==> src/rtl/vein_match_scorer_if.sv <==
// Signal bundle between the vein match scorer, its pixel source and the divider.
// The watchdog error flag exists only when MATCH_TIMEOUT_EN is defined.
interface vein_match_scorer_if;
  logic        frame_start;
  logic        pix_valid;
  logic        pix_ready;
  logic        tmpl_bit;
  logic        probe_bit;
  logic [15:0] threshold;
  logic        div_enable;
  logic [15:0] div_dividend;
  logic [15:0] div_divisor;
  logic [15:0] div_quotient;
  logic        div_done;
  logic [15:0] score;
  logic        match;
  logic        result_valid;
  logic        busy;
`ifdef MATCH_TIMEOUT_EN
  logic        div_err;
`endif

  modport slave (
`ifdef MATCH_TIMEOUT_EN
    output div_err,
`endif
    input  frame_start, pix_valid, tmpl_bit, probe_bit, threshold, div_quotient, div_done,
    output pix_ready, div_enable, div_dividend, div_divisor, score, match, result_valid, busy
  );

  modport master (
`ifdef MATCH_TIMEOUT_EN
    input  div_err,
`endif
    output frame_start, pix_valid, tmpl_bit, probe_bit, threshold, div_quotient, div_done,
    input  pix_ready, div_enable, div_dividend, div_divisor, score, match, result_valid, busy
  );
endinterface

==> src/rtl/vein_match_scorer.sv <==
// Overlap/union scorer for finger-vein templates; drives an external divider for the ratio.
// Optional macro MATCH_TIMEOUT_EN adds a WAIT-state watchdog and the div_err flag.
module vein_match_scorer #(
  parameter int unsigned FRAME_PIX   = 1024,
  parameter int unsigned SCALE_SHIFT = 6,
  parameter int unsigned TIMEOUT     = 64
) (
  input  logic               clk,
  input  logic               reset,
  vein_match_scorer_if.slave bus
);

  typedef enum logic [2:0] {StIdle, StAccum, StLaunch, StWait, StDone} state_e;

  state_e      r_state, w_state_nxt;
  logic [15:0] r_pix_cnt, r_ovl_cnt, r_uni_cnt, r_score;
  logic        r_match, r_nomatch;
  logic        w_accept, w_last, w_clear, w_timeout, w_match_now;
  logic        w_ovl_bit, w_uni_bit;
  logic [15:0] w_uni_nxt;
  logic [31:0] w_scaled;

  // frame_start wins over a coincident beat, which is dropped
  assign w_clear   = bus.frame_start && (r_state == StIdle || r_state == StAccum);
  assign w_accept  = (r_state == StAccum) && bus.pix_valid && !bus.frame_start;
  assign w_ovl_bit = bus.tmpl_bit & bus.probe_bit;
  assign w_uni_bit = bus.tmpl_bit | bus.probe_bit;
  assign w_uni_nxt = r_uni_cnt + {15'd0, w_uni_bit};
  assign w_last    = w_accept && (r_pix_cnt + 16'd1 == 16'(FRAME_PIX));
  assign w_scaled  = 32'(r_ovl_cnt) << SCALE_SHIFT;

  assign w_match_now = !r_nomatch && (r_score >= bus.threshold);

`ifdef MATCH_TIMEOUT_EN
  logic [15:0] r_wd_cnt;
  logic        r_div_err;

  assign w_timeout   = (r_state == StWait) && !bus.div_done && (r_wd_cnt == 16'(TIMEOUT - 1));
  assign bus.div_err = r_div_err;

  always_ff @(posedge clk or posedge reset) begin
    if (reset) begin
      r_wd_cnt  <= 16'd0;
      r_div_err <= 1'b0;
    end else begin
      r_wd_cnt <= (r_state == StWait) ? r_wd_cnt + 16'd1 : 16'd0;
      if (w_timeout) begin
        r_div_err <= 1'b1;
      end else if (r_state == StIdle && bus.frame_start) begin
        r_div_err <= 1'b0;
      end
    end
  end
`else
  logic [15:0] w_unused_timeout;
  assign w_timeout        = 1'b0;
  assign w_unused_timeout = 16'(TIMEOUT);
`endif

  always_comb begin
    w_state_nxt = r_state;
    unique case (r_state)
      StIdle:   if (bus.frame_start) w_state_nxt = StAccum;
      StAccum:  if (w_last) w_state_nxt = (w_uni_nxt == 16'd0) ? StDone : StLaunch;
      StLaunch: w_state_nxt = StWait;
      StWait:   if (bus.div_done || w_timeout) w_state_nxt = StDone;
      StDone:   w_state_nxt = StIdle;
      default:  w_state_nxt = StIdle;
    endcase
  end

  always_ff @(posedge clk or posedge reset) begin
    if (reset) begin
      r_state   <= StIdle;
      r_pix_cnt <= 16'd0;
      r_ovl_cnt <= 16'd0;
      r_uni_cnt <= 16'd0;
      r_score   <= 16'd0;
      r_match   <= 1'b0;
      r_nomatch <= 1'b0;
    end else begin
      r_state <= w_state_nxt;
      if (w_clear) begin
        r_pix_cnt <= 16'd0;
        r_ovl_cnt <= 16'd0;
        r_uni_cnt <= 16'd0;
      end else if (w_accept) begin
        r_pix_cnt <= r_pix_cnt + 16'd1;
        r_ovl_cnt <= r_ovl_cnt + {15'd0, w_ovl_bit};
        r_uni_cnt <= w_uni_nxt;
      end
      // Zero-union and watchdog exits force score 0 and suppress the match
      if (w_last && w_uni_nxt == 16'd0) begin
        r_score   <= 16'd0;
        r_nomatch <= 1'b1;
      end else if (r_state == StWait && bus.div_done) begin
        r_score   <= bus.div_quotient;
        r_nomatch <= 1'b0;
      end else if (w_timeout) begin
        r_score   <= 16'd0;
        r_nomatch <= 1'b1;
      end
      if (r_state == StDone) r_match <= w_match_now;
    end
  end

  // Counters are frozen in LAUNCH/WAIT, so the divider operands hold without extra registers
  assign bus.div_dividend = (|w_scaled[31:16]) ? 16'hFFFF : w_scaled[15:0];
  assign bus.div_divisor  = r_uni_cnt;
  assign bus.div_enable   = (r_state == StLaunch);
  assign bus.pix_ready    = (r_state == StAccum);
  assign bus.result_valid = (r_state == StDone);
  assign bus.busy         = (r_state != StIdle);
  assign bus.score        = r_score;
  assign bus.match        = (r_state == StDone) ? w_match_now : r_match;

endmodule

==> src/flat_wrapper.sv <==
// flat-port wrapper written by rule: the top's interface ports become plain ports
module vein_match_scorer_flat 
#(
  parameter int unsigned FRAME_PIX   = 1024,
  parameter int unsigned SCALE_SHIFT = 6,
  parameter int unsigned TIMEOUT     = 64
)
  (clk, reset, bus_frame_start, bus_pix_valid, bus_tmpl_bit, bus_probe_bit, bus_threshold, bus_div_quotient, bus_div_done, bus_pix_ready, bus_div_enable, bus_div_dividend, bus_div_divisor, bus_score, bus_match, bus_result_valid, bus_busy);
  vein_match_scorer_if bus_i ();
  input  logic clk;
  input  logic reset;
  input wire logic [$bits(bus_i.frame_start)-1:0] bus_frame_start;
  input wire logic [$bits(bus_i.pix_valid)-1:0] bus_pix_valid;
  input wire logic [$bits(bus_i.tmpl_bit)-1:0] bus_tmpl_bit;
  input wire logic [$bits(bus_i.probe_bit)-1:0] bus_probe_bit;
  input wire logic [$bits(bus_i.threshold)-1:0] bus_threshold;
  input wire logic [$bits(bus_i.div_quotient)-1:0] bus_div_quotient;
  input wire logic [$bits(bus_i.div_done)-1:0] bus_div_done;
  output wire logic [$bits(bus_i.pix_ready)-1:0] bus_pix_ready;
  output wire logic [$bits(bus_i.div_enable)-1:0] bus_div_enable;
  output wire logic [$bits(bus_i.div_dividend)-1:0] bus_div_dividend;
  output wire logic [$bits(bus_i.div_divisor)-1:0] bus_div_divisor;
  output wire logic [$bits(bus_i.score)-1:0] bus_score;
  output wire logic [$bits(bus_i.match)-1:0] bus_match;
  output wire logic [$bits(bus_i.result_valid)-1:0] bus_result_valid;
  output wire logic [$bits(bus_i.busy)-1:0] bus_busy;
  assign bus_i.frame_start = bus_frame_start;
  assign bus_i.pix_valid = bus_pix_valid;
  assign bus_i.tmpl_bit = bus_tmpl_bit;
  assign bus_i.probe_bit = bus_probe_bit;
  assign bus_i.threshold = bus_threshold;
  assign bus_i.div_quotient = bus_div_quotient;
  assign bus_i.div_done = bus_div_done;
  assign bus_pix_ready = bus_i.pix_ready;
  assign bus_div_enable = bus_i.div_enable;
  assign bus_div_dividend = bus_i.div_dividend;
  assign bus_div_divisor = bus_i.div_divisor;
  assign bus_score = bus_i.score;
  assign bus_match = bus_i.match;
  assign bus_result_valid = bus_i.result_valid;
  assign bus_busy = bus_i.busy;
  vein_match_scorer #(.FRAME_PIX(FRAME_PIX), .SCALE_SHIFT(SCALE_SHIFT), .TIMEOUT(TIMEOUT)) u_core (.clk(clk), .reset(reset), .bus(bus_i));
endmodule
==> config.mk <==
export PLATFORM = ihp-sg13g2
export DESIGN_NAME = vein_match_scorer_flat
export DESIGN_NICKNAME = d
export VERILOG_FILES = /design/src/rtl/vein_match_scorer_if.sv /design/src/rtl/vein_match_scorer.sv /design/src/flat_wrapper.sv
export SDC_FILE = /design/constraint.sdc
export NUM_CORES = 1
export LEC_CHECK = 0
export BUFFER_PORTS_ARGS = -buffer_cell sg13g2_buf_2
export CORE_MARGIN = 22
export CORE_UTILIZATION = 25
export CTS_BUF_LIST = sg13g2_buf_4 sg13g2_buf_8
export DETAILED_ROUTE_END_ITERATION = 6
export SYNTH_ARGS = -nofsm -noshare
export SYNTH_HDL_FRONTEND = slang
export SYNTH_SLANG_ARGS = --single-unit
==> constraint.sdc <==
create_clock -name clk -period 1.5 [get_ports clk]
set_input_delay 0 -clock clk [delete_from_list [all_inputs] [get_ports clk]]
set_output_delay 0 -clock clk [all_outputs]
set_load 0.01 [all_outputs]
==> results of run 1 <==
==> layout make-up <==
class,count,area [µm²]
inverters,15,81.65
multi-input cells,328,3282
flip-flops and latches,69,3380
clock buffers,17,401.0
clock inverters,11,59.88
repair buffers,156,1337
fillers,1828,18530
==> flip-flops by register name, indices dropped and copies added, names as in the netlist <==
name,cells
u_core.bus.score,16
u_core.r_pix_cnt,16
u_core.r_nomatch,1
u_core.r_ovl_cnt,16
u_core.r_state,3
u_core.bus.div_divisor,16
u_core.r_match,1
==> worst max-delay path, delay by kind of cell, from the launching register on <==
kind,cells,cell delay [ns]
DFF,1,0.22
and+or+nand+nor,4,0.43
xor gates and xnor gates,1,0.13
buffers and inverters,2,0.23
AOI/OAI and AO/OA,1,0.12
==> logic make-up after synthesis <==
logic type      after synthesis  synth area share [%]
compound gates               79                 10.95
buf+inv                      43                 4.538
flops                        69                 48.59
xor+xnor                     29                 6.051
simple gates                207                 26.47
mux                          13                 3.391
==> through the flow <==
stage,power (µW),instances,worst slack (ns)
after floorplan,2602,440,0.01083
after global placement,2673,557,0.09360
after detailed placement,2675,557,0.07347
after CTS,4060,587,0.02624
after global routing,4163,596,-0.005891
final,4026,596,0.1404
==> final timing paths <==
path	startpoint	depth (start not counted)	end	slack [ns]
worst max-delay path	u_core.bus.score[15]	8	bus_match	0.14
worst min-delay path	bus_div_quotient[6]	4	u_core.bus.score[6]	0.03
worst max register to register	u_core.r_state[1]	7	u_core.bus.div_divisor[5]	0.14
worst min register to register	u_core.r_pix_cnt[15]	2	u_core.r_pix_cnt[15]	0.31
max in group asynchronous	reset	4	u_core.bus.div_divisor[5]	0.90
min in group asynchronous	reset	2	u_core.r_pix_cnt[13]	0.12
==> metal layers <==
metal	global-route usage [%]	wire length [µm]
Metal5	0	0
Metal4	0.06985	106
Metal3	7.239	6400
Metal2	11.80	8554
==> what timing repair did <==
item,in CTS,in global routing
hold endpoints to repair,2,1
setup buffers,0,8
gates resized for setup,0,5
hold buffers,2,1
endpoints found under the setup margin,0,19
==> placed cells by master (no fill, tap or decap), types with 10 or more instances in the layout <==
cell type and n:
nand2b_1 12, xor2_1 21, buf_2 98, nand4_1 10, o21ai_1 52, a21oi_1 14, dfrbpq_1 69, nor2b_1 11
and2_1 24, nor2_1 49, nand3_1 27, buf_8 17, mux2_1 13, inv_1 26, buf_1 55, nand2_1 34
==> power groups by stage <==
stage	clock network [µW]	registers [µW]	logic, µW
2_1_floorplan	0	2510	89.6
3_3_place_gp	0	2510	166
3_5_place_dp	0	2510	168
4_1_cts	1400	2480	172
5_1_grt	1490	2480	193
6_report	1370	2490	172
==> summary.md, run 1 <==
| Metric | Value |
|---|---|
| GR Util All Layers | 4.649% |
| Starting Density | 25.70% |
| Die width | 210.8 µm |
| Placed instance area | 0.007945 mm² |
| Final net count | 626 |
| Hold Violations, Final | 0 |
| Wirelength per Cell | 25.27 µm |
| Max-cap viol count | 0 |
| Ys Warns | 1 |
| Fin util | 31.55% |
| Largest net degree at the start of global routing | 17 |
| CP max FO | 4 |
| Req. time, crit path | 1.50 ns |
| Vias in the first global route | 3516 |
| Fin Hold WS | 0.02557 ns |
| Reg clk slew, reported paths | 0.03 ns |
| Worst min-delay path class | input port to flop |
| Detailed-placement wirelength estimate | 12.04 mm |
| TritonCTS clock tree | built |
| Clock period minus worst slack | 1.360 ns |
| Worst Path Arrival | 1.36 ns |
| Count leader, synth | dfrbpq_1 |
| Row count | 43 |
| Leakage | 1.192 µW |
| Worst vdd ir | 0.003752 V |
| Clock Latency Late Sink | 0.23 ns |
| # Taps | 0 |
| Max-fanout violation count | 1 |
| Syn-to-layout area delta | 22.80% |
| Power per cell area | 471.3 mW/mm² |
| CP startpoint kind | flop |
| Drt drc | 0 |
| Drt pass-1 iters | 4 |
| Root Driver | buf_8 |
| Fin. max-slew vios | 0 |
| H-tree Lvls | 4 |
| CTS max path bufs | 2 |
| Largest area contributor in the netlist | dfrbpq_1 |
| GP Congestion | 0.5197 |
| CP Class | flop to output pin |
| Seq pwr share | 61.7% |
| Routed WL | 15.06 mm |
| Setup TNS | 0 ns |
| Sw Ratio | 15.54% |
| Global-route wire length before repair | 23.21 mm |
| DR vias | 3358 |
| CP max-delay cell | dfrbpq_1 |
| Fin Clk Skew | 0.004506 ns |
| Die ar. | 0.04444 mm² |
| Chip Height | 210.8 µm |
| Syn Nets | 479 |
| Logic pwr share | 4.3% |
| Prevailing post-synth register cell | dfrbpq_1 |
| Max Freq | 735.5 MHz |
| Total gr overflow | 0 |
| Period utilization | 90.64% |
| Inserted Clock Buffers | 17 |
| Seq/Total Area, Yosys | 48.59% |
| Core Area | 0.02707 mm² |
| Switch Pwr | 625.8 µW |
| Internal Power | 3399 µW |
| PortBufs | 91 |
| Clk sink count | 69 |
| Ant. Diodes | 0 |
| Post-synth top cells | 69 x dfrbpq_1, 52 x o21ai_1, 49 x nor2_1 |
| #FFs+latches synth | 69 |
| Avg Inst Size Synth | 15.81 µm² |
| Area contributors post-synth | dfrbpq_1 49%, o21ai_1 6.8%, nor2_1 5.1% |
| # IOs | 92 |
| CP cell instances | xor2_1 -> nor3_2 -> nand4_1 -> buf_2 -> nor3_2 -> nand2_1 -> o21ai_1 -> buf_2 |
| Final ANT Viol Nets | 0 |
| Failing checks | max-fanout violations |
| Mapped cell area | 0.006956 mm² |
| Slew HR | 86.21% |
| Cell variety after synth | 31 |
| Clock Power Share | 34.0% |
| Measured slew at the worst slew-check pin | 0.3457 ns |
| Share of layout cells above drive strength 1 | 20.47% |
| Top cell type's share of synthesized area | 48.59% |
| Starting DRT DRC Count | 119 |
| Post-Syn Instances | 440 |
| Number of vias per cell | 5.634 |
| Design area | 0.008542 mm² |
| Run status | finished, violations left |
| Initial antenna violation count | 0 |
| Crit path capture type | output pin |
| CP max stage delay | 0.22 ns |
| Final setup violation count | 0 |
Power figures use the tool's default switching activity.
==> run 2, diff against run 1 <==
- PLACE_DENSITY_LB_ADDON: default -> 0.12
==> summary.md, run 2 (synthesis gave the netlist of run 1 again) <==
| Metric | Value |
|---|---|
| Run status | finished, violations left |
| Failing checks | max-fanout violations |
| Reg clk slew, reported paths | 0.03 ns |
| CP startpoint kind | flop |
| Number of vias per cell | 5.784 |
| Drt drc | 0 |
| Ant. Diodes | 0 |
| # Taps | 0 |
| CP Class | flop to flop |
| Hold Violations, Final | 0 |
| Vias in the first global route | 3667 |
| Max-fanout violation count | 1 |
| Syn-to-layout area delta | 22.67% |
| Leakage | 1.192 µW |
| Die ar. | 0.04444 mm² |
| Global-route wire length before repair | 24.48 mm |
| Fin util | 31.52% |
| Total gr overflow | 0 |
| Drt pass-1 iters | 4 |
| Root Driver | buf_8 |
| Total power | 4044 µW |
| Share of layout cells above drive strength 1 | 20.91% |
| Fin Clk Skew | 0.002521 ns |
| Final setup violation count | 0 |
| Max-cap viol count | 0 |
| Initial antenna violation count | 0 |
| Fin. max-slew vios | 0 |
| TritonCTS clock tree | built |
| Clock period minus worst slack | 1.376 ns |
| DP Cell Count | 562 |
| Starting Density | 25.70% |
| GR Util All Layers | 4.880% |
| Starting DRT DRC Count | 151 |
| H-tree Lvls | 4 |
| Chip Height | 210.8 µm |
| Fin cells | 593 |
| Largest net degree at the start of global routing | 17 |
| # IOs | 92 |
| CP max FO | 8 |
| Routed WL | 15.98 mm |
| Worst Path Arrival | 1.49 ns |
| Slew HR | 86.53% |
| Die width | 210.8 µm |
| Worst min-delay path class | input port to flop |
| Worst vdd ir | 0.006374 V |
| GP Congestion | 0.5386 |
| Commonest non-fill, non-tap cell in the layout | buf_2 |
| Setup TNS | 0 ns |
| Clock Latency Late Sink | 0.22 ns |
| Detailed-placement wirelength estimate | 12.84 mm |
| Period utilization | 91.70% |
| Req. time, crit path | 1.61 ns |
| Core Area | 0.02707 mm² |
| DR vias | 3430 |
| Row count | 43 |
| Inserted Clock Buffers | 17 |
| Final ANT Viol Nets | 0 |
| Final net count | 623 |
| Most frequent cells in the layout | 95 x buf_2, 69 x dfrbpq_1, 53 x buf_1 |
| Max Freq | 727.0 MHz |
| CTS max path bufs | 2 |
| Measured slew at the worst slew-check pin | 0.3377 ns |
| PortBufs | 91 |
| RSZ-0062 raised after global routing | false |
| Clk sink count | 69 |
| Wirelength per Cell | 26.95 µm |
| Power per cell area | 473.9 mW/mm² |
| Crit path capture type | flop |
==> run 2: worst max-delay path: stages (launching register included) <==
cell and delay, ns:
dfrbpq_1 0.23, nand3_1 0.14, nor4_2 0.13, and4_1 0.20
a21o_1 0.15, nand3_1 0.19, buf_4 0.15, and2_1 0.07
==> run 2: what timing repair did <==
item | in CTS | in global routing
setup buffers | 0 | 2
gates resized for setup | 2 | 4
hold buffers | 1 | 0
pin swaps | 0 | 4
setup endpoints to repair | 1 | 14
endpoints found under the hold margin | 1 | 0
==> run 2: path summary, 6_finish.rpt <==
check	to	cells past startpoint	start	slack, ns
min reg2reg	u_core.r_pix_cnt[12]	1	u_core.r_pix_cnt[12]	0.32
min in group asynchronous	u_core.r_ovl_cnt[15]	2	reset	0.10
max	u_core.bus.score[1]	7	u_core.bus.div_divisor[6]	0.12
min	u_core.bus.score[2]	4	bus_div_quotient[2]	0.02
max in group asynchronous	u_core.bus.div_divisor[15]	4	reset	0.89
max reg2reg	u_core.bus.score[1]	7	u_core.bus.div_divisor[6]	0.12
==> run 2: final cells by class <==
cell class	count	area, µm²
inverters	15	81.65
flip-flops and latches	69	3380
clock buffers	17	401.0
fillers	1839	18540
clock inverters	11	59.88
multi-input cells	328	3290
repair buffers	153	1321
==> run 2: per-layer routing <==
metal   part of all wire, %  wire (µm)  GRT usage [%]  vias to the layer above
Metal3                   45       7229          8.317                       45
Metal4                  1.1        179        0.03991                        0
Metal5                    0          0              0                        -
Metal2                   54       8570          11.49                     1539
Metal1                    -          -              -                     1846
==> run 2: stage by stage <==
step | cell area (µm²) | setup WS [ns] | hold slack, ns
2_1_floorplan | 6956 | 0.01083 | 0.1629
3_3_place_gp | 8002 | 0.1430 | 0.2430
3_5_place_dp | 8002 | 0.09757 | 0.2391
4_1_cts | 8493 | 0.03352 | 0.006823
5_1_grt | 8533 | 0.01012 | 0.01172
6_report | 8533 | 0.1244 | 0.01634
==> run 2: power breakdown <==
part | internal [µW] | switching (µW) | total, µW
Sequential | 2480 | 5.50 | 2480
Combinational | 72.8 | 99.9 | 173
Clock | 845 | 540 | 1390
==> run 3, diff against run 2 <==
==> constraint.sdc (replaced) <==
create_clock -name clk -period 1.5 [get_ports clk]
set_input_delay 0 -clock clk [delete_from_list [all_inputs] [get_ports clk]]
set_output_delay 0 -clock clk [all_outputs]
set_load 0.005 [all_outputs]
==> summary.md, run 3 (synthesis gave the netlist of run 1 again) <==
| Metric | Value |
|---|---|
| Global-route wire length before repair | 24.48 mm |
| Measured slew at the worst slew-check pin | 0.3377 ns |
| Routed WL | 15.98 mm |
| Syn-to-layout area delta | 22.67% |
| PortBufs | 91 |
| Initial antenna violation count | 0 |
| Run status | finished, violations left |
| GR Util All Layers | 4.880% |
| Bufs and invs on worst path | 1 |
| Worst Path Arrival | 1.49 ns |
| Clk sink count | 69 |
| Fin Clk Skew | 0.002521 ns |
| Fillers | 1839 |
| Final setup violation count | 0 |
| Most frequent cells in the layout | 95 x buf_2, 69 x dfrbpq_1, 53 x buf_1 |
| Final net count | 623 |
| Top sig layer | Metal4 |
| Largest net degree at the start of global routing | 17 |
| GP Congestion | 0.5386 |
| Drt drc | 0 |
| Worst min-delay path class | input port to flop |
| H-tree Lvls | 4 |
| Die width | 210.8 µm |
| Design area | 0.008533 mm² |
| Max Freq | 727.0 MHz |
| Die ar. | 0.04444 mm² |
| CP Class | flop to flop |
| CP dominant cell by count | nand3_1 |
| Clock Latency Late Sink | 0.22 ns |
| Chip Height | 210.8 µm |
| CP cell instances | nand3_1 -> nor4_2 -> and4_1 -> a21o_1 -> nand3_1 -> buf_4 -> and2_1 |
| Crit path capture type | flop |
| Metal2 Routed Length | 8.570 mm |
| Number of vias per cell | 5.786 |
| Starting DRT DRC Count | 151 |
| Routed length on Metal4 | 179 µm |
| CP max-delay cell | dfrbpq_1 |
| CP startpoint kind | flop |
| Slew HR | 86.53% |
| Period utilization | 91.70% |
| CP max stage delay | 0.23 ns |
| Max-cap viol count | 0 |
| Fin cells | 593 |
| Commonest non-fill, non-tap cell in the layout | buf_2 |
| Wirelength per Cell | 26.95 µm |
| Leakage | 1.192 µW |
| Fin util | 31.52% |
| Final ANT Viol Nets | 0 |
| Max-fanout violation count | 1 |
| TritonCTS clock tree | built |
| Total gr overflow | 0 |
| CTS max path bufs | 2 |
| Ant. Diodes | 0 |
| Clock period minus worst slack | 1.376 ns |
| # Taps | 0 |
| Req. time, crit path | 1.61 ns |
| DR vias | 3431 |
| Reg clk slew, reported paths | 0.03 ns |
| Row count | 43 |
| RSZ-0062 raised after global routing | false |
| Share of layout cells above drive strength 1 | 20.91% |
| Inserted Clock Buffers | 17 |
| Metal3 routed WL | 7.229 mm |
| Failing checks | max-fanout violations |
| Setup TNS | 0 ns |
| Vias in the first global route | 3667 |
| Placed instance area | 0.008002 mm² |
| Power per cell area | 473.8 mW/mm² |
| Worst vdd ir | 0.006373 V |
| Cell family with most CP delay | simple AND/OR/NAND/NOR gates |
| DP Cell Count | 562 |
| Core Area | 0.02707 mm² |
| Drt pass-1 iters | 4 |
| Starting Density | 25.70% |
| Root Driver | buf_8 |
| Detailed-placement wirelength estimate | 12.84 mm |
| PnR worst setup slack | 0.1244 ns |
| # IOs | 92 |
| Pre-CTS setup slack | 0.09757 ns |
| Hold Violations, Final | 0 |
| CP max FO | 8 |
| Fin. max-slew vios | 0 |
## run 3: through the flow
step | hold slack, ns | power (µW)
2_1_floorplan | 0.1461 | 2601
3_3_place_gp | 0.2430 | 2678
3_5_place_dp | 0.2391 | 2679
4_1_cts | 0.006823 | 4085
5_1_grt | 0.01172 | 4186
6_report | 0.01634 | 4043
## run 3: timing repair
item / CTS / global route
setup buffers: 0 / 2
hold buffers: 1 / 0
hold endpoints to repair: 1 / 0
setup endpoints to repair: 1 / 14
pin swaps: 0 / 3
gates resized for setup: 2 / 4
## run 3: path summary, 6_finish.rpt
path | start | end | slack [ns] | cells after the start
min in group asynchronous | reset | u_core.r_ovl_cnt[15] | 0.10 | 2
max in group asynchronous | reset | u_core.bus.div_divisor[15] | 0.89 | 4
worst min-delay path | bus_div_quotient[2] | u_core.bus.score[2] | 0.02 | 4
worst max-delay path | u_core.bus.div_divisor[6] | u_core.bus.score[1] | 0.12 | 7
worst min register to register | u_core.r_pix_cnt[12] | u_core.r_pix_cnt[12] | 0.32 | 1
worst max register to register | u_core.bus.div_divisor[6] | u_core.bus.score[1] | 0.12 | 7
## run 3: layout make-up
cell class / count / area [µm²] / share of cell area (%)
sequential: 69 / 3380 / 39.61
clock inverter: 11 / 59.88 / 0.7017
multi-input combinational: 328 / 3290 / 38.55
clock buffer: 17 / 401.0 / 4.699
timing repair buffer: 153 / 1321 / 15.48
inverter: 15 / 81.65 / 0.9568
## run 3: power by group
| part | switching, µW | internal [µW] |
|---|---|---|
| sequential | 5.50 | 2480 |
| combinational | 98.9 | 72.8 |
| clock | 540 | 845 |
| total | 644 | 3400 |
## run 3: routing by layer
layer | up-vias | track usage (%)
Metal5 | - | 0
Metal4 | 0 | 0.03991
Metal3 | 45 | 8.317
Metal2 | 1540 | 11.49
Metal1 | 1846 | -
## run 3: worst register-to-register path, delay by kind of cell, from the launching register on
kind,cells,stage delay [ns]
simple gates,5,0.73
flops,1,0.23
compound gates,1,0.15
buf+inv,1,0.15
